===== src/rtl/mpmc9_pkg.sv =====
// Shared types for the mpmc9 response-return path: response payload and FSM state.
package mpmc9_pkg;

  localparam int MPMC9_W = 128;

  typedef struct packed {
    logic               we;
    logic               resv;
    logic [MPMC9_W-1:0] dat;
  } mpmc9_resp_t;

  typedef enum logic {
    RR_IDLE = 1'b0,
    RR_ACK  = 1'b1
  } mpmc9_resp_state_t;

  // Width of a counter that must hold values 0..n-1, never narrower than one bit.
  function automatic int cnt_w(int n);
    return (n < 2) ? 1 : $clog2(n);
  endfunction

endpackage


===== src/rtl/mpmc9_resp_ret_if.sv =====
// Port bundle between the controller core / client and the response-return stage.
interface mpmc9_resp_ret_if
  import mpmc9_pkg::*;
#(
  parameter int W     = 128,
  parameter int DEPTH = 4
);
  localparam int CW = $clog2(DEPTH + 1);

  // Core side: a response transfers on a clock edge where resp_valid_i and
  // resp_ready_o are both high; the core holds the payload stable until then.
  logic          resp_valid_i;
  logic          resp_ready_o;
  logic          resp_we_i;
  logic [W-1:0]  resp_dat_i;
  logic          resp_resv_i;

  // Client side.
  logic          cs_i;
  logic          ack_o;
  logic [W-1:0]  dat_o;
  logic          resv_o;
  logic          we_o;
  logic          drop_o;
  logic [CW-1:0] count_o;
  mpmc9_resp_state_t state_o;

  modport master (
    output resp_valid_i, resp_we_i, resp_dat_i, resp_resv_i, cs_i,
    input  resp_ready_o, ack_o, dat_o, resv_o, we_o, drop_o, count_o, state_o
  );

  modport slave (
    input  resp_valid_i, resp_we_i, resp_dat_i, resp_resv_i, cs_i,
    output resp_ready_o, ack_o, dat_o, resv_o, we_o, drop_o, count_o, state_o
  );

endinterface


===== src/rtl/mpmc9_resp_fifo.sv =====
// Synchronous circular-buffer FIFO; caller guarantees no push when full, no pop when empty.
module mpmc9_resp_fifo
  import mpmc9_pkg::*;
#(
  parameter int  DEPTH = 4,
  parameter type T     = mpmc9_resp_t
) (
  input  logic                         clk,
  input  logic                         rst,
  input  logic                         push,
  input  logic                         pop,
  input  T                             din,
  output T                             dout,
  output logic [$clog2(DEPTH+1)-1:0]   count,
  output logic                         full,
  output logic                         empty
);
  localparam int AW = $clog2(DEPTH);
  localparam int CW = $clog2(DEPTH + 1);

  T              mem_q [DEPTH];
  logic [AW-1:0] rd_q;
  logic [AW-1:0] wr_q;
  logic [CW-1:0] cnt_q;

  always_ff @(posedge clk) begin
    if (push) mem_q[wr_q] <= din;
  end

  // Pointers wrap naturally because DEPTH is a power of two.
  always_ff @(posedge clk) begin
    if (rst) begin
      rd_q  <= '0;
      wr_q  <= '0;
      cnt_q <= '0;
    end else begin
      if (push) wr_q <= wr_q + AW'(1);
      if (pop)  rd_q <= rd_q + AW'(1);
      case ({push, pop})
        2'b10:   cnt_q <= cnt_q + CW'(1);
        2'b01:   cnt_q <= cnt_q - CW'(1);
        default: cnt_q <= cnt_q;
      endcase
    end
  end

  assign dout  = mem_q[rd_q];
  assign count = cnt_q;
  assign full  = (cnt_q == CW'(DEPTH));
  assign empty = (cnt_q == '0);

endmodule


===== src/rtl/mpmc9_resp_ret.sv =====
// Per-port response return: buffers core responses and hands them to the client as
// registered ack pulses, discarding a head entry the client ignores for TMO cycles.
module mpmc9_resp_ret
  import mpmc9_pkg::*;
#(
  parameter int W     = 128,
  parameter int DEPTH = 4,
  parameter int TMO   = 1023
) (
  input  logic            clk,
  input  logic            rst,
  mpmc9_resp_ret_if.slave bus
);
  localparam int CW     = $clog2(DEPTH + 1);
  localparam int TW     = cnt_w(TMO + 1);
  localparam bit TMO_EN = (TMO != 0);
  localparam logic [TW-1:0] TMO_LAST = TW'((TMO == 0) ? 0 : TMO - 1);

  typedef struct packed {
    logic         we;
    logic         resv;
    logic [W-1:0] dat;
  } resp_t;

  resp_t         din;
  resp_t         head;
  logic          push;
  logic          pop;
  logic          fifo_full;
  logic          fifo_empty;
  logic [CW-1:0] fifo_count;
  logic          tmo_hit;

  mpmc9_resp_state_t state_q;
  logic              ack_q;
  logic              drop_q;
  logic              we_q;
  logic              resv_q;
  logic [W-1:0]      dat_q;
  logic [TW-1:0]     tmo_q;

  assign din     = '{we: bus.resp_we_i, resv: bus.resp_resv_i, dat: bus.resp_dat_i};
  assign push    = bus.resp_valid_i & ~fifo_full;
  assign tmo_hit = TMO_EN && (tmo_q == TMO_LAST);
  // A client ack takes priority over the timeout when both land on the same edge.
  assign pop     = (state_q == RR_IDLE) & ~fifo_empty & (bus.cs_i | tmo_hit);

  mpmc9_resp_fifo #(
    .DEPTH (DEPTH),
    .T     (resp_t)
  ) u_fifo (
    .clk   (clk),
    .rst   (rst),
    .push  (push),
    .pop   (pop),
    .din   (din),
    .dout  (head),
    .count (fifo_count),
    .full  (fifo_full),
    .empty (fifo_empty)
  );

  always_ff @(posedge clk) begin
    if (rst) begin
      state_q <= RR_IDLE;
      ack_q   <= 1'b0;
      drop_q  <= 1'b0;
      we_q    <= 1'b0;
      resv_q  <= 1'b0;
      dat_q   <= '0;
      tmo_q   <= '0;
    end else begin
      ack_q  <= 1'b0;
      drop_q <= 1'b0;
      case (state_q)
        RR_IDLE: begin
          if (fifo_empty) begin
            tmo_q <= '0;
          end else if (bus.cs_i) begin
            state_q <= RR_ACK;
            ack_q   <= 1'b1;
            we_q    <= head.we;
            resv_q  <= head.resv;
            dat_q   <= head.dat;
            tmo_q   <= '0;
          end else if (tmo_hit) begin
            drop_q <= 1'b1;
            tmo_q  <= '0;
          end else if (TMO_EN) begin
            tmo_q <= tmo_q + TW'(1);
          end
        end
        // The enforced idle cycle lets the client release cs_i between acks.
        RR_ACK:  state_q <= RR_IDLE;
        default: state_q <= RR_IDLE;
      endcase
    end
  end

  assign bus.resp_ready_o = ~fifo_full;
  assign bus.ack_o        = ack_q;
  assign bus.drop_o       = drop_q;
  assign bus.we_o         = we_q;
  assign bus.resv_o       = resv_q;
  assign bus.dat_o        = dat_q;
  assign bus.count_o      = fifo_count;
  assign bus.state_o      = state_q;

endmodule


===== src/flat_wrapper.sv =====
// flat-port wrapper written by rule: the top's interface ports become plain ports
module mpmc9_resp_ret_flat import mpmc9_pkg::*;
#(
  parameter int W     = 128,
  parameter int DEPTH = 4,
  parameter int TMO   = 1023
)
  (clk, rst, bus_resp_valid_i, bus_resp_we_i, bus_resp_dat_i, bus_resp_resv_i, bus_cs_i, bus_resp_ready_o, bus_ack_o, bus_dat_o, bus_resv_o, bus_we_o, bus_drop_o, bus_count_o, bus_state_o);
  mpmc9_resp_ret_if #(.W(W), .DEPTH(DEPTH)) bus_i ();
  input  logic clk;
  input  logic rst;
  input wire logic [$bits(bus_i.resp_valid_i)-1:0] bus_resp_valid_i;
  input wire logic [$bits(bus_i.resp_we_i)-1:0] bus_resp_we_i;
  input wire logic [$bits(bus_i.resp_dat_i)-1:0] bus_resp_dat_i;
  input wire logic [$bits(bus_i.resp_resv_i)-1:0] bus_resp_resv_i;
  input wire logic [$bits(bus_i.cs_i)-1:0] bus_cs_i;
  output wire logic [$bits(bus_i.resp_ready_o)-1:0] bus_resp_ready_o;
  output wire logic [$bits(bus_i.ack_o)-1:0] bus_ack_o;
  output wire logic [$bits(bus_i.dat_o)-1:0] bus_dat_o;
  output wire logic [$bits(bus_i.resv_o)-1:0] bus_resv_o;
  output wire logic [$bits(bus_i.we_o)-1:0] bus_we_o;
  output wire logic [$bits(bus_i.drop_o)-1:0] bus_drop_o;
  output wire logic [$bits(bus_i.count_o)-1:0] bus_count_o;
  output wire logic [$bits(bus_i.state_o)-1:0] bus_state_o;
  assign bus_i.resp_valid_i = bus_resp_valid_i;
  assign bus_i.resp_we_i = bus_resp_we_i;
  assign bus_i.resp_dat_i = bus_resp_dat_i;
  assign bus_i.resp_resv_i = bus_resp_resv_i;
  assign bus_i.cs_i = bus_cs_i;
  assign bus_resp_ready_o = bus_i.resp_ready_o;
  assign bus_ack_o = bus_i.ack_o;
  assign bus_dat_o = bus_i.dat_o;
  assign bus_resv_o = bus_i.resv_o;
  assign bus_we_o = bus_i.we_o;
  assign bus_drop_o = bus_i.drop_o;
  assign bus_count_o = bus_i.count_o;
  assign bus_state_o = bus_i.state_o;
  mpmc9_resp_ret #(.W(W), .DEPTH(DEPTH), .TMO(TMO)) u_core (.clk(clk), .rst(rst), .bus(bus_i));
endmodule

===== config.mk =====
export PLATFORM = asap7
export DESIGN_NAME = mpmc9_resp_ret_flat
export DESIGN_NICKNAME = d
export VERILOG_FILES = /design/src/rtl/mpmc9_pkg.sv /design/src/rtl/mpmc9_resp_ret_if.sv /design/src/rtl/mpmc9_resp_fifo.sv /design/src/rtl/mpmc9_resp_ret.sv /design/src/flat_wrapper.sv
export SDC_FILE = /design/constraint.sdc
export NUM_CORES = 1
export LEC_CHECK = 0
export BUFFER_PORTS_ARGS = -buffer_cell BUFx2_ASAP7_75t_R
export CAP_MARGIN = 20
export CORE_UTILIZATION = 32
export CORNER = TC
export CTS_BUF_LIST = BUFx8_ASAP7_75t_R BUFx16f_ASAP7_75t_R
export CTS_CLUSTER_DIAMETER = 15
export DETAILED_ROUTE_END_ITERATION = 8
export PLACE_DENSITY = 0.53
export SLEW_MARGIN = 10
export SYNTH_ARGS = -nofsm -noshare
export SYNTH_HDL_FRONTEND = slang
export SYNTH_SLANG_ARGS = --single-unit

===== constraint.sdc =====
# times in ps, capacitances in fF
create_clock -name clk -period 760 [get_ports clk]
set_input_delay 114 -clock clk [delete_from_list [all_inputs] [get_ports clk]]
set_output_delay 114 -clock clk [all_outputs]
set_load 5 [all_outputs]

===== asap7_excerpts/config.mk =====
# Some lines of asap7/config.mk
# The design's config.mk overrides what is set with ?=.
export DONT_USE_CELLS          = *x1p*_ASAP7* *xp*_ASAP7*
export DONT_USE_CELLS          += SDF* ICG*
export IO_PLACER_H             ?= M4
export IO_PLACER_V             ?= M5
export PLACE_DENSITY ?= 0.60
export MIN_ROUTING_LAYER       ?= M2
export MIN_CLK_ROUTING_LAYER   ?= M4
export MAX_ROUTING_LAYER       ?= M7

===== asap7_excerpts/tech.lef =====
# Some lines of asap7/lef/asap7_tech_1x_201209.lef
LAYER M2
  TYPE ROUTING ;
  DIRECTION HORIZONTAL ;
  WIDTH 0.018 ;
  PITCH 0.045 0.036 ;
END M2
LAYER M3
  TYPE ROUTING ;
  DIRECTION VERTICAL ;
  PITCH 0.036 ;
  WIDTH 0.018 ;
END M3
LAYER M4
  TYPE ROUTING ;
  DIRECTION HORIZONTAL ;
  PITCH 0.048 ;
  WIDTH 0.024 ;
END M4
LAYER M5
  TYPE ROUTING ;
  DIRECTION VERTICAL ;
  PITCH 0.048 ;
  WIDTH 0.024 ;
END M5
LAYER M6
  TYPE ROUTING ;
  DIRECTION HORIZONTAL ;
  PITCH 0.064 ;
  WIDTH 0.032 ;
END M6
LAYER M7
  TYPE ROUTING ;
  DIRECTION VERTICAL ;
  PITCH 0.064 ;
  WIDTH 0.032 ;
  TYPE ROUTING ;
  DIRECTION VERTICAL ;
END M7
# Some lines of asap7/lef/asap7sc7p5t_28_R_1x_220121a.lef
SITE asap7sc7p5t
  CLASS CORE ;
  SIZE 0.054 BY 0.270 ;
END asap7sc7p5t

===== asap7_excerpts/setRC.tcl =====
# Some lines of asap7/setRC.tcl
# kohm/um and fF/um, for estimates until the routed wires are extracted.
set_layer_rc -layer M2 -resistance 4.62311E-02 -capacitance 1.84542E-01
set_layer_rc -layer M3 -resistance 3.63251E-02 -capacitance 1.53955E-01
set_layer_rc -layer M4 -resistance 2.03083E-02 -capacitance 1.89434E-01
set_layer_rc -layer M5 -resistance 1.93005E-02 -capacitance 1.71593E-01
set_layer_rc -layer M6 -resistance 1.18619E-02 -capacitance 1.76146E-01
set_layer_rc -layer M7 -resistance 1.25311E-02 -capacitance 1.47030E-01
set_wire_rc -signal -resistance 3.23151E-02 -capacitance 1.73323E-01
set_wire_rc -clock -resistance 5.13971E-02 -capacitance 1.44549E-01

===== asap7_excerpts/cells.lib =====
/* An excerpt, not the whole library; the values are those that the flow read. It holds, for a
   selection of cell families, the type with the most total area after synthesis (run 1). It also
   covers part of the worst setup path after synthesis (run 1). Delay tables are given for some arcs
   of that path, cut to the rows and columns near its slews and loads. Units and nominal conditions,
   the same in each file, are given once. Other cells, attributes and tables are omitted. */
/* asap7/lib/NLDM/asap7sc7p5t_AO_RVT_TT_nldm_211120.lib.gz */
library (asap7sc7p5t_AO_RVT_TT_nldm_211120) {
  delay_model : table_lookup;
  capacitive_load_unit (1,ff);
  leakage_power_unit : "1pW";
  time_unit : "1ps";
  voltage_unit : "1V";
  nom_temperature : 25;
  nom_voltage : 0.7;
  operating_conditions (PVT_0P7V_25C) {
    process : 1;
    temperature : 25;
    voltage : 0.7;
  }
  cell (AO21x1_ASAP7_75t_R) {
    area : 0.08748;
    leakage_power () {
      value : 121.333;
    }
    pin (Y) {
      direction : output;
      function : "(A1 * A2) + (B)";
    }
    pin (A1) {
      direction : input;
      capacitance : 0.556025;
    }
    pin (A2) {
      direction : input;
      capacitance : 0.57002;
    }
    pin (B) {
      direction : input;
      capacitance : 0.570737;
    }
  }
}
/* asap7/lib/NLDM/asap7sc7p5t_INVBUF_RVT_TT_nldm_220122.lib.gz */
library (asap7sc7p5t_INVBUF_RVT_TT_nldm_211120) {
  lu_table_template (delay_template_7x7_x1) {
    variable_1 : input_net_transition;
    variable_2 : total_output_net_capacitance;
  }
  cell (BUFx2_ASAP7_75t_R) {
    area : 0.0729;
    pin (Y) {
      direction : output;
      function : "A";
      timing () {
        related_pin : "A";
        timing_sense : positive_unate;
        timing_type : combinational;
        cell_rise (delay_template_7x7_x1) {
          index_1 ("20, 40, 80");
          index_2 ("1.44, 2.88, 5.76");
          values ( \
            "22.2077, 25.515, 31.5351", \
            "27.6291, 31.04, 37.1229", \
            "34.9755, 38.488, 44.615" \
          );
        }
      }
    }
    pin (A) {
      direction : input;
      capacitance : 0.534279;
    }
  }
  cell (BUFx3_ASAP7_75t_R) {
    area : 0.08748;
    pin (Y) {
      direction : output;
      function : "A";
      timing () {
        related_pin : "A";
        timing_sense : positive_unate;
        timing_type : combinational;
        cell_rise (delay_template_7x7_x1) {
          index_1 ("5, 10, 20, 40");
          index_2 ("1.44, 2.88, 5.76, 11.52");
          values ( \
            "15.3359, 17.743, 21.9643, 29.8402", \
            "17.108, 19.5031, 23.7218, 31.6066", \
            "20.3993, 22.7706, 26.961, 34.7612", \
            "25.6271, 28.069, 32.3295, 40.228" \
          );
        }
      }
    }
    pin (A) {
      direction : input;
      capacitance : 0.62959;
    }
  }
}
/* asap7/lib/NLDM/asap7sc7p5t_OA_RVT_TT_nldm_211120.lib.gz */
library (asap7sc7p5t_OA_RVT_TT_nldm_211120) {
  lu_table_template (delay_template_7x7_x1) {
    variable_1 : input_net_transition;
    variable_2 : total_output_net_capacitance;
  }
  cell (OA21x2_ASAP7_75t_R) {
    area : 0.10206;
    pin (Y) {
      direction : output;
      function : "(A1 * B) + (A2 * B)";
      timing () {
        related_pin : "A1";
        timing_sense : positive_unate;
        timing_type : combinational;
        cell_rise (delay_template_7x7_x1) {
          index_1 ("10, 20, 40");
          index_2 ("1.44, 2.88");
          values ( \
            "22.5516, 26.2269", \
            "25.8528, 29.4723", \
            "31.4207, 35.1185" \
          );
        }
      }
    }
    pin (A1) {
      direction : input;
      capacitance : 0.554684;
    }
    pin (A2) {
      direction : input;
      capacitance : 0.584891;
    }
    pin (B) {
      direction : input;
      capacitance : 0.572654;
    }
  }
}
/* asap7/lib/NLDM/asap7sc7p5t_SEQ_RVT_TT_nldm_220123.lib */
library (asap7sc7p5t_SEQ_RVT_TT_nldm_220123) {
  cell (DFFHQNx1_ASAP7_75t_R) {
    area : 0.2916;
    leakage_power () {
      value : 229.737;
    }
    pin (QN) {
      direction : output;
      function : "IQN";
    }
    pin (CLK) {
      direction : input;
      capacitance : 0.474736;
    }
    pin (D) {
      direction : input;
      capacitance : 0.558822;
    }
    ff (IQN,IQNN) {
      clocked_on : "CLK";
      next_state : "!D";
    }
  }
}
/* asap7/lib/NLDM/asap7sc7p5t_SIMPLE_RVT_TT_nldm_211120.lib.gz */
library (asap7sc7p5t_SIMPLE_RVT_TT_nldm_211120) {
  lu_table_template (delay_template_7x7_x1) {
    variable_1 : input_net_transition;
    variable_2 : total_output_net_capacitance;
  }
  cell (AND3x1_ASAP7_75t_R) {
    area : 0.08748;
    pin (Y) {
      direction : output;
      function : "(A * B * C)";
      timing () {
        related_pin : "C";
        timing_sense : positive_unate;
        timing_type : combinational;
        cell_rise (delay_template_7x7_x1) {
          index_1 ("20, 40");
          index_2 ("0.72, 1.44, 2.88");
          values ( \
            "26.0358, 29.7683, 36.2138", \
            "28.9377, 32.7618, 39.3041" \
          );
        }
      }
    }
    pin (A) {
      direction : input;
      capacitance : 0.589755;
    }
    pin (B) {
      direction : input;
      capacitance : 0.553015;
    }
    pin (C) {
      direction : input;
      capacitance : 0.55229;
    }
  }
  cell (NOR2x1_ASAP7_75t_R) {
    area : 0.08748;
    leakage_power () {
      value : 82.0628;
    }
    pin (Y) {
      direction : output;
      function : "(!A * !B)";
    }
    pin (A) {
      direction : input;
      capacitance : 1.00136;
    }
    pin (B) {
      direction : input;
      capacitance : 1.01718;
    }
  }
}

* Word-level counts from Yosys, hierarchy flattened *
Memory sizes are Yosys's and may differ from the RTL's. A register that Yosys moved wholly into a read port is not among the register bits.
Index checks and enable logic that the tools add are counted.

word-level totals
  bits in read-only memories = 0
  bits in writable memories = 520
  output and inout port bits = 137
  register bits = 20
  bits in latches = 0
  memories kept = 1

memories
  memory               depth  width  rd ports  clocked after Yosys merged registers in  write ports  line                   source
  u_core.u_fifo.mem_q  4      130    1         1                                        1            mpmc9_resp_fifo.sv:21  T mem_q [DEPTH];

operators by class
  reductions and logical operators = 5
  multiply operators = 0
  $add $sub $neg = 5
  order comparisons = 0
  div/mod/pow operators = 0
  bitwise logic cells = 7
  mux-type cells = 10
  shift operators = 0
  eq/ne operators = 4

operators by type and width
  operator                 number
  $mux W10                 3
  $add A10 B1 Y10 const B  1
  $eq A10 B10 Y1 const B   1
  $pmux W3 S2              1
  $mux W1                  5
  $add A2 B1 Y2 const B    2
  $reduce_or A4 Y1         1
  $add A3 B1 Y3 const B    1
  $and A1 B1 Y1            3
  $eq A3 B3 Y1 const B     1
  $logic_not A3 Y1         1
  $not A1 Y1               3
  $reduce_and A3 Y1        1
  $sub A3 B1 Y3 const B    1
  $eq A2 B1 Y1 const B     1
  $eq A2 B2 Y1 const B     1
  $pmux W1 S2              1
  $reduce_bool A2 Y1       1
  $reduce_or A2 Y1         1
  $or A1 B1 Y1             1

* Logic depth before layout (Yosys ltp) *
Gate-level depths: netlist (run 1).

  depth after elaboration = 6
  mapped depth = 9
  gate-level depth less buffers = 5

* By module *
Synthesis (run 1) repeated with hierarchy kept, for this count alone.

unflattened totals
  cells, all modules = 3350
  area total of the unflattened synthesis = 424.876 um^2

modules (own cells, without submodules)
  module           seq. area each (um^2)  cells each  times used  area an instance (um^2)
  mpmc9_resp_fifo  154.256                2722        1           342.163
  mpmc9_resp_ret   41.407                 628         1           82.712

* Worst setup path before layout (run 1) *
No wires, ideal clock.

  path kind = input to register
  start = in bus_resp_valid_i
  end = reg u_core.u_fifo.wr_q[1]
  arrival time = 290.8 ps
  required time = 742.0 ps
  stages on the path = 7
  path slack = 451.2 ps
  cells stage by stage = OA21x2 > BUFx3 > AND3x1 > BUFx3 > BUFx3 > BUFx2 > OA21x2

on the way
  cells in the longest elaborated chain, start to end = 1

ends and longest elaborated chain
  item                  line                   source
  from (decl)           flat_wrapper.sv:12     input wire logic [$bits(bus_i.resp_valid_i)-1:0] bus_resp_valid_i;
  $and A1 B1 Y1         mpmc9_resp_ret.sv:43   assign push = bus.resp_valid_i & ~fifo_full;
  to (signal assigned)  mpmc9_resp_fifo.sv:37  if (push) wr_q <= wr_q + AW'(1);
  to (decl)             mpmc9_resp_fifo.sv:23  logic [AW-1:0] wr_q;

No other way between the ends.
A chain may end at the register's enable or synchronous reset.

* Cells and area after synthesis (run 1), for the excerpt's cell types *
instances and area
  cell type         number  area (um^2)
  DFFHQNx1          669     195.080
  AO21x1            523     45.752
  NOR2x1            522     45.665
  BUFx2             182     13.268
  BUFx3             37      3.237
  AND3x1            12      1.050
  OA21x2            6       0.612
  other types (22)  1140    110.166
  all cells         3091    414.830

* Worst setup path after synthesis (run 1), arc by arc *
No wires, ideal clock.

start of the path
  path kind = input to register
  input arrival = 114.0 ps

arcs
  cell type  pins     edge in and out  input transition (ps)  fanout  load capacitance (fF)  cell delay (ps)
  OA21x2     B to Y   rise to rise     0.0                    1       0.63                   18.6
  BUFx3      A to Y   rise to rise     9.7                    8       5.55                   23.3
  AND3x1     C to Y   rise to rise     20.4                   1       0.63                   25.6
  BUFx3      A to Y   rise to rise     12.8                   9       5.57                   24.3
  BUFx3      A to Y   rise to rise     20.5                   10      5.83                   27.2
  BUFx2      A to Y   rise to rise     21.3                   10      5.68                   31.7
  OA21x2     A1 to Y  rise to rise     28.6                   1       0.56                   26.0

end of the path
  arrival time = 290.8 ps
  required time = 742.0 ps
  path slack = 451.2 ps

==> reports/metrics.yaml, run 1 <==
status:
  status: "finished clean"
cells_and_area:
  diodes: 0
  multi_input_area_um2: 186.7
  final_nets: 3325
  nFillCells: 6104
  utilization_pct: 34.53
  seq_area_um2: 195.1
  syn_to_final_growth_pct: 7.500
  drive_gt1_share_pct: 25.03
timing:
  setup_viol: 0
  period_needed_ps: 509.5
  fmax_mhz: 1963
  worst_pin_slew_ps: 275.0
  tns_ps: 0
  finalHoldViolations: 0
  rsz0062_at_grt: "false"
  slew_headroom_pct: 14.05
  drv_slew: 0
  clock_skew_ps: 10.10
  period_share_pct: 67.04
logic_synthesis:
  synth_fp_nets: 3225
  synth_cells: 3091
  netlist_top_cells_area: "DFFHQNx1 47%, AO21x1 11%, NOR2x1 11%"
  avgSynthCellArea_um2: 0.1342
  synth_compound_area_share_pct: 24.46
  synth_comb_area_leader: "compound AO/OA/AOI/OAI gates"
  netlist_area_um2: 414.8
  yosys.area_share.simple_pct: 20.24
  ys_ff_latch: 669
  synth_area_leader_cell: "DFFHQNx1"
  synth_xor_area_share_pct: 0.3093
  synthAdderAreaFrac_pct: 0
  yosysSeqAreaShare_pct: 47.03
  netlist.area_leader.share_pct: 47.03
  synth_cell_type_count: 29
  yosys_warnings: 1
worst_setup_path:
  worstPathMaxFanout: 50
  cp.required_ps: 846
  slowest_stage: "DFFHQNx3"
  rr_startpoint: "u_core.u_fifo.rd_q[0]"
  crit_type: "reg2reg"
  startpoint: "u_core.u_fifo.rd_q[0]"
  startpoint_type: "register"
  cp_cell_sequence: "INVx4 -> BUFx3 -> AOI211x1 -> OR3x1 -> OA211x2"
  slowest_delay_ps: 128
  cp_data_arrival_time_ps: 596
  cp-end-kind: "register"
detailed_routing:
  ant_nets: 0
  via_count: 25730
  drc_errors: 0
  vias_per_cell: 7.232
  wl_per_cell_um: 2.499
  first_pass_iters: 4
  drt-total-wl_um: 8888
  drt_iter0_markers: 566
cts:
  numCtsBuffers: 41
  cts_tree: "built"
  ctsResizeCount: 0
  clock_sinks: 669
  cts_root_buf: "BUFx8"
  cts.clk_slew.worst_paths_ps: 18
  cts_hold_buffers: 0
  htreeDepth: 2
  postCtsSetupBuffers: 0
  insertion_delay_ps: 100
  cts_buffer_depth: 3
placed_design:
  dpl.hpwl_um: 5232
  gp_congestion: 0.5294
  port_buffers: 270
floorplan:
  die_h_um: 38.00
  rows: 133
  initial_utilization_pct: 32.12
  ios: 271
  die_width_um: 38.00
  die_area_um2: 1444
  coreArea_um2: 1291
min_path:
  hold_class: "in2reg"
  min_from: "bus_resp_dat_i[23]"
global_route:
  grt_usage_pct: 7.248
  grt_start_max_net_pins: 140
  grt_pass1_vias: 23810
  grt.overflow.total: 0
  grt_pass1_wl_um: 13380
pwr:
  power_density_nw_per_um2: 9845
  irDropWorstVdd_v: 0.002326
  p_leak_nw: 357.1
run:
  maxCapViolCount: 0
[per-layer routing]
layer  GRT usage [%]  vias to the layer above  wire (µm)  part of all wire [%]
M4             2.160                      243        580                   6.5
M7                 0                        -          0                     0
M6                 0                        0          2                 0.023
M1                 -                    10480          -                     -
M2             17.16                    14180       3887                    44
M5             2.023                        4        380                   4.3
M3             14.14                      821       4038                    45
[power by group]
group | internal (mW) | switching (mW)
registers | 1.74 | 0.261
logic | 0.818 | 0.757
clock network | 0.422 | 0.391
total | 2.98 | 1.41
[final cells by class]
cell class / instances / share of cell area [%]
clock buffers: 51 / 3.309
clock inverters: 25 / 0.5133
inverters: 274 / 2.710
multi-input cells: 1898 / 41.87
well taps: 333 / 2.177
flip-flops and latches: 669 / 43.76
repair buffers: 307 / 5.663
[Yosys cell counts]
| cell type | count |
|---|---|
| OR2x2 | 4 |
| OR2x4 | 1 |
| OR4x2 | 2 |
| AOI21x1 | 1 |
| AO31x2 | 2 |
| INVx2 | 2 |
| AND4x1 | 2 |
| OA211x2 | 262 |
| INVx1 | 272 |
| OA21x2 | 6 |
| BUFx2 | 182 |
| OA31x2 | 1 |
| OR5x1 | 3 |
| OR4x1 | 1 |
| AND2x2 | 139 |
| NAND2x1 | 136 |
| BUFx3 | 37 |
| AND5x1 | 1 |
| DFFHQNx1 | 669 |
| XOR2x2 | 2 |
| NOR2x1 | 522 |
| AO32x1 | 1 |
| BUFx6f | 31 |
| OR3x1 | 134 |
| AND3x1 | 12 |
| AO21x1 | 523 |
| OAI21x1 | 6 |
| AOI211x1 | 131 |
| XNOR2x2 | 6 |
[per-stage QoR]
stage                     total power, mW  hold WS [ps]  worst slack [ps]  cell area [µm²]  instances
after floorplan                     3.394         66.42             451.2            414.8       3091
after global placement              3.619         68.76             292.9            428.0       3479
after detailed placement            3.618         69.15             277.0            428.0       3479
after CTS                           4.420         26.11             269.9            445.1       3555
after global routing                4.547         25.41             236.4            445.9       3557
final                               4.390         37.36             250.5            445.9       3557
[kinds of logic after synthesis]
| kind of cell | count (synthesis) |
|---|---|
| AOI/OAI and AO/OA | 933 |
| and+or+nand+nor | 957 |
| DFF | 669 |
| buffers and inverters | 524 |
| xor gates and xnor gates | 8 |
[path summary, 6_finish.rpt]
kind         cells past startpoint                    endpoint  slack (ps)
min reg2reg                      2             u_core.tmo_q[5]          69
max                              5        u_core.bus.dat_o[67]         250
min                              2  u_core.u_fifo.mem_q[0][23]          37
max reg2reg                      5        u_core.bus.dat_o[67]         250
[flip-flops by register name (all words and copies together), names as in the netlist]
name	cells
u_core.u_fifo.mem_q	520
u_core.bus.dat_o	128
u_core.tmo_q	10
u_core.u_fifo.count	3
u_core.u_fifo.rd_q	2
u_core.u_fifo.wr_q	2
u_core.bus.ack_o	1
u_core.bus.drop_o	1
u_core.bus.resv_o	1
u_core.bus.we_o	1
[critical path, delay by kind of cell (launching register included)]
kind / cells / cell delay, ps
AOI/OAI and AO/OA: 2 / 73
buffers and inverters: 2 / 169
DFF: 1 / 128
and+or+nand+nor: 1 / 33
[placed cells by master (no fill, tap or decap), types with 131 or more instances in the layout]
master	n
NOR2x1	522
OA211x2	262
AND2x2	139
DFFHQNx1	667
AOI211x1	131
INVx1	277
NAND2x1	136
AO21x1	523
OR3x1	134
BUFx2	270
Power figures use the tool's default switching activity.
==> run 2, diff against run 1 <==
==> constraint.sdc (replaced) <==
# times in ps, capacitances in fF
create_clock -name clk -period 530 [get_ports clk]
set_input_delay 79.5 -clock clk [delete_from_list [all_inputs] [get_ports clk]]
set_output_delay 79.5 -clock clk [all_outputs]
set_load 5 [all_outputs]
==> reports/metrics.yaml, run 2 (synthesis gave the netlist of run 1 again) <==
global_route:
  grt_usage_pct: 7.240  # -0.0076 points
  grt_use_m2_pct: 18.11  # +0.95 points
  grt_pass1_vias: 24010  # +0.81%
  grt_pass1_wl_um: 13450  # +0.52%
  m3_usage_pct: 14.04  # -0.11 points
  grt.m4_usage_pct: 1.642  # -0.52 points
  grt-busiest-layer: "M2"
  grt.overflow.total: 0  # unchanged
  grt_start_max_net_pins: 101  # -28%
detailed_routing:
  vias_per_cell: 7.044  # -2.6%
  via_count: 26320  # +2.3%
  ant_nets: 0  # unchanged
  wl_m3_um: 4075  # +0.92%
  wl_m2_um: 4041  # +4.0%
  first_pass_iters: 4  # unchanged
  drt_iter0_markers: 547  # -3.4%
  wl_m4_um: 495  # -15%
  drt-total-wl_um: 8891  # about the same
  wl_per_cell_um: 2.380  # -4.8%
  drc_errors: 0  # unchanged
cts:
  cts.clk_slew.worst_paths_ps: 18  # about the same
  htreeDepth: 2  # unchanged
  cts_tree: "built"
  clock_sinks: 669  # unchanged
  numCtsBuffers: 40  # -2.4%
  cts_buffer_depth: 3  # unchanged
  cts_root_buf: "BUFx8"
  insertion_delay_ps: 102  # +2 ps
min_path:
  hold_class: "in2reg"
timing:
  period_needed_ps: 387.6  # -122.0 ps
  rsz0062_at_grt: "false"
  fmax_mhz: 2580  # +31%
  worst_pin_slew_ps: 229.3  # -45.70 ps
  clock_skew_ps: 10.12  # +0.02280 ps
  drv_slew: 0  # unchanged
  whs_ps: 21.05  # -16.31 ps
  finalHoldViolations: 0  # unchanged
  period_share_pct: 73.13  # +6.1 points
  slew_headroom_pct: 28.33  # +14 points
  tns_ps: 0  # unchanged
  setup_viol: 0  # unchanged
  post-route-worst-setup-slack_ps: 142.4  # -108.0 ps
floorplan:
  coreArea_um2: 1291  # unchanged
  die_width_um: 38.00  # unchanged
  rows: 133  # unchanged
  initial_utilization_pct: 32.12  # unchanged
  die_area_um2: 1444  # unchanged
  die_h_um: 38.00  # unchanged
  ios: 271  # unchanged
status:
  status: "finished clean"
cells_and_area:
  drive_gt1_share_pct: 28.89  # +3.9 points
  syn_to_final_growth_pct: 10.65
  diodes: 0  # unchanged
  largest_reg_flops: 520  # unchanged
  final_nets: 3506  # +5.4%
  finalNonFillerCells: 3736  # +5.0%
  utilization_pct: 35.54  # +1.0 points
  top_register: "u_core.u_fifo.mem_q"
  multi_input_area_um2: 186.7  # unchanged
  seq_area_um2: 195.1  # unchanged
  final_cell_mix: "667 x DFFHQNx1, 523 x AO21x1, 522 x NOR2x1"
  fin_area_um2: 459.0  # +2.9%
  layout_commonest_cell: "DFFHQNx1"
  nFillCells: 6061  # -0.70%
worst_setup_path:
  cp_data_arrival_time_ps: 477  # -119 ps
  slowest_stage: "DFFHQNx3"
  cp.required_ps: 619  # -227 ps
  startpoint_type: "register"
  slowest_delay_ps: 101  # -26 ps
  crit_type: "reg2reg"
  crit_path_frequent_cell: "OA211x2"
  worstPathMaxFanout: 100  # +100%
  cp_cell_sequence: "BUFx10 -> OA211x2 -> OR3x1 -> OA211x2"
  cp-end-kind: "register"
pwr:
  total_power_mw: 6.277  # +43%
  irDropWorstVdd_v: 0.003979  # +71%
  p_leak_nw: 372.9  # +4.4%
  power_density_nw_per_um2: 13680  # +39%
run:
  maxCapViolCount: 0  # unchanged
placed_design:
  dpl_worst_slack_ps: 144.5  # -132.5 ps
  placed_area_um2: 433.3  # +1.2%
  gp_congestion: 0.5385  # +1.7%
  dp.cells: 3531  # +1.5%
  port_buffers: 270  # unchanged
  dpl.hpwl_um: 5768  # +10%
run 2: changes by cell type in the layout (fill, tap and decap cells not counted), sizes merged:
| cell | delta |
|---|---|
| BUF | +180 |
| INV | -1 |
run 2: routing by layer:
layer | vias to the layer above | part of all wire (%)
M5 | 0 | 3.1
M7 | - | 0
M6 | 0 | 0
M2 | 14370 | 45
M4 | 238 | 5.6
M1 | 10840 | -
M3 | 864 | 46
run 2: worst paths after layout:
check | start | to | slack (ps) | cells past startpoint
min | bus_resp_dat_i[78] | u_core.u_fifo.mem_q[0][78] | 21 | 3
max reg2reg | u_core.u_fifo.rd_q[0] | u_core.bus.dat_o[55] | 142 | 4
max | u_core.u_fifo.rd_q[0] | u_core.bus.dat_o[55] | 142 | 4
min reg2reg | u_core.tmo_q[3] | u_core.tmo_q[3] | 69 | 2
run 2: worst max-delay path, delay by kind of cell (launching register included):
kind / cells / cell delay (ps)
compound gates: 2 / 111
buf+inv: 1 / 55
simple gates: 1 / 33
flops: 1 / 101
run 2: timing repair:
item                                   CTS  global route
setup buffers                            0             0
endpoints found under the hold margin  487             6
gates resized for setup                  0             0
setup endpoints to repair                0             0
hold buffers                           128             4
run 2: where the power goes:
group / switching (mW) / total (mW) / internal (mW)
logic: 1.10 / 2.29 / 1.19
registers: 0.367 / 2.86 / 2.50
clock network: 0.552 / 1.12 / 0.566
total: 2.02 / 6.28 / 4.26
run 2: layout make-up:
| cell class | count | area share (%) |
|---|---|---|
| clock buffer | 49 | 3.011 |
| clock inverter | 24 | 0.4828 |
| inverter | 274 | 2.633 |
| sequential | 669 | 42.51 |
| tap | 333 | 2.116 |
| multi-input combinational | 1898 | 40.68 |
| timing repair buffer | 489 | 8.564 |
==> run 3, diff against run 2 <==
--- a/config.mk
+++ b/config.mk
@@ -5,6 +5,7 @@
 export SDC_FILE = /design/constraint.sdc
 export NUM_CORES = 1
 export LEC_CHECK = 0
+export ABC_AREA = 1
 export BUFFER_PORTS_ARGS = -buffer_cell BUFx2_ASAP7_75t_R
 export CAP_MARGIN = 20
 export CORE_UTILIZATION = 32
==> constraint.sdc (replaced) <==
# times in ps, capacitances in fF
create_clock -name clk -period 400 [get_ports clk]
set_input_delay 60 -clock clk [delete_from_list [all_inputs] [get_ports clk]]
set_output_delay 60 -clock clk [all_outputs]
set_load 5 [all_outputs]
==> reports/metrics.yaml, run 3 <==
status:
  status: "finished clean"
detailed_routing:
  vias_per_cell: 6.927  # -1.7%
  drc_errors: 0  # unchanged
  drt_iter0_markers: 603  # +10%
  via_count: 26930  # +2.3%
  first_pass_iters: 4  # unchanged
  ant_nets: 0  # unchanged
  wl_m4_um: 424  # -14%
  wl_m2_um: 4081  # +0.99%
  wl_m3_um: 4028  # -1.2%
  drt-total-wl_um: 8788  # -1.2%
  wl_per_cell_um: 2.260  # -5.0%
floorplan:
  rows: 132  # -0.75%
  die_width_um: 37.91  # -0.25%
  die_h_um: 37.91  # -0.25%
  ios: 271  # unchanged
  coreArea_um2: 1278  # -1.0%
  initial_utilization_pct: 32.29  # +0.17 points
  die_area_um2: 1437  # -0.50%
placed_design:
  dp.cells: 3547  # +0.45%
  placed_area_um2: 432.5  # -0.19%
  gp_congestion: 0.5313  # -1.3%
  dpl_worst_slack_ps: 49.18  # -95.31 ps
  dpl.hpwl_um: 5729  # -0.68%
  port_buffers: 270  # unchanged
worst_setup_path:
  worstPathMaxFanout: 43  # -57%
  cp_data_arrival_time_ps: 451  # -26 ps
  crit_type: "reg2reg"
  startpoint_type: "register"
  cp-end-kind: "register"
  cp.required_ps: 488  # -131 ps
logic_synthesis:
  netlist.area_leader.share_pct: 47.28  # +0.25 points
  yosys_warnings: 1  # unchanged
  synth_fp_nets: 3231  # +0.19%
  synth_area_leader_cell: "DFFHQNx1"
  yosysSeqAreaShare_pct: 47.28  # +0.25 points
  netlist_top_cells_area: "DFFHQNx1 47%, NOR2x1 11%, NAND2x1 11%"
  synth_cells: 3097  # +0.19%
  netlist_area_um2: 412.6  # -0.53%
  synth_cell_type_count: 30  # +3.4%
  yosysMostFrequentCell: "DFFHQNx1"
  avgSynthCellArea_um2: 0.1332  # -0.73%
  synth_common_cells: "669 x DFFHQNx1, 538 x NOR2x1, 531 x NAND2x1, 522 x AO21x1, 186 x BUFx2"
  ys_ff_latch: 669  # unchanged
  ys_async_sr_fraction_pct: 0  # unchanged
  ys.flop_type: "DFFHQNx1"
cts:
  insertion_delay_ps: 102  # about the same
  htreeDepth: 2  # unchanged
  cts.clk_slew.worst_paths_ps: 19  # about the same
  cts_buffer_depth: 3  # unchanged
  ctsResizeCount: 0  # unchanged
  numCtsBuffers: 40  # unchanged
  cts_tree: "built"
  cts_root_buf: "BUFx8"
  clock_sinks: 669  # unchanged
cells_and_area:
  finalNonFillerCells: 3888  # +4.1%
  fin_area_um2: 468.6  # +2.1%
  final_nets: 3659  # +4.4%
  syn_to_final_growth_pct: 13.57
  top_register: "u_core.u_fifo.mem_q"
  layout_commonest_cell: "DFFHQNx1"
  final_cell_mix: "668 x DFFHQNx1, 538 x NOR2x1, 537 x BUFx2"
  drive_gt1_share_pct: 24.01  # -4.9 points
  largest_reg_flops: 520  # unchanged
  diodes: 0  # unchanged
pwr:
  p_sw_share_pct: 31.20  # -1.0 points
  p_leak_nw: 385.9  # +3.5%
  pwr-share-clk_pct: 19.7  # +1.9 points
  power_density_nw_per_um2: 16240  # +19%
  irDropWorstVdd_v: 0.004796  # +21%
  power.switching_mw: 2.375  # +17%
  seqPwrFrac_pct: 51.0  # +5.4 points
  combinationalPowerShare_pct: 29.3  # -7.2 points
  internal_power_mw: 5.237  # +23%
  total_power_mw: 7.612  # +21%
timing:
  tns_ps: 0  # unchanged
  worst_pin_slew_ps: 212.8  # -16.59 ps
  period_share_pct: 90.75  # +18 points
  period_needed_ps: 363.0  # -24.58 ps
  setup_viol: 0  # unchanged
  post-route-worst-setup-slack_ps: 37.01  # -105.4 ps
  finalHoldViolations: 0  # unchanged
  rsz0062_at_grt: "false"
  fmax_mhz: 2755  # +6.8%
  slew_headroom_pct: 33.51  # +5.2 points
  drv_slew: 0  # unchanged
  clock_skew_ps: 12.27  # +2.147 ps
global_route:
  grt.overflow.total: 0  # unchanged
  grt_pass1_vias: 25080  # +4.5%
  grt_start_max_net_pins: 55  # -46%
  grt_pass1_wl_um: 13580  # +1.0%
  grt_usage_pct: 7.240  # about the same
min_path:
  hold_class: "in2reg"
run:
  maxCapViolCount: 0  # unchanged
==> run 3: cell types whose count changed after synthesis, sizes merged, moves of 18 or more <==
cell and change:
OR3 -131, NOR2 +18, AOI211 -129, AO32 +129
INV -121, OA211 -132, NAND2 +397, AND2 -134
AOI21 +132
==> run 3: cell families (layout without fill, tap and decap cells) <==
family                    after synthesis  count (layout)  synth area share [%]
AOI/OAI and AO/OA                     927             927                 22.55
xor gates and xnor gates                6               6                0.2332
and+or+nand+nor                      1096            1096                 23.37
buffers and inverters                 399             859                 6.572
DFF                                   669             669                 47.28
==> run 3: final cells by class <==
class | instances | area, µm²
Clock buffer | 48 | 14.08
Inverter | 153 | 6.823
Clock inverter | 26 | 2.537
Multi-Input combinational cell | 2029 | 190.4
Timing Repair Buffer | 632 | 49.97
Fill cell | 6151 | 809.3
Tap cell | 331 | 9.652
Sequential cell | 669 | 195.1
==> run 3: power by group through the flow <==
stage,clock network (mW),registers (mW),logic [mW]
floorplan,0,3.90,1.91
global placement,0,3.97,2.18
detailed placement,0,3.96,2.19
CTS,1.53,3.89,2.24
global route,1.59,3.93,2.36
finish,1.50,3.88,2.23
==> run 3: timing repair <==
action / CTS / global route
hold buffers: 267 / 0
setup buffers: 0 / 0
hold endpoints to repair: 524 / 0
==> run 3: worst max-delay path, stage by stage, from the launching register on <==
cell,delay (ps)
DFFHQNx1,73
AND2x4,36
NAND2x2,14
NAND2x2,17
OR2x2,37
NOR2x2,52
BUFx10,58
NOR2x1,17
AO21x1,24
==> run 3: metrics by stage <==
stage               hold slack (ps)  util, %
floorplan                     57.41        -
global placement              66.17    33.84
detailed placement            66.57    33.84
CTS                         0.04617    36.67
global route                 0.6021    36.67
finish                        10.76    36.67
==> run 3: layer usage <==
metal / GRT usage (%) / part of all wire, %
M2: 18.35 / 46
M3: 14.07 / 46
M4: 1.451 / 4.8
M5: 1.453 / 2.9
M6: 0 / 0
M7: 0 / 0
==> run 3: worst paths after layout <==
check	startpoint	end	slack [ps]	depth (start not counted)
max reg2reg	u_core.u_fifo.count[0]	u_core.u_fifo.mem_q[1][51]	37	8
max	u_core.u_fifo.count[0]	u_core.u_fifo.mem_q[1][51]	37	8
min	bus_resp_dat_i[102]	u_core.u_fifo.mem_q[0][102]	11	3
min reg2reg	u_core.tmo_q[6]	u_core.tmo_q[6]	67	1
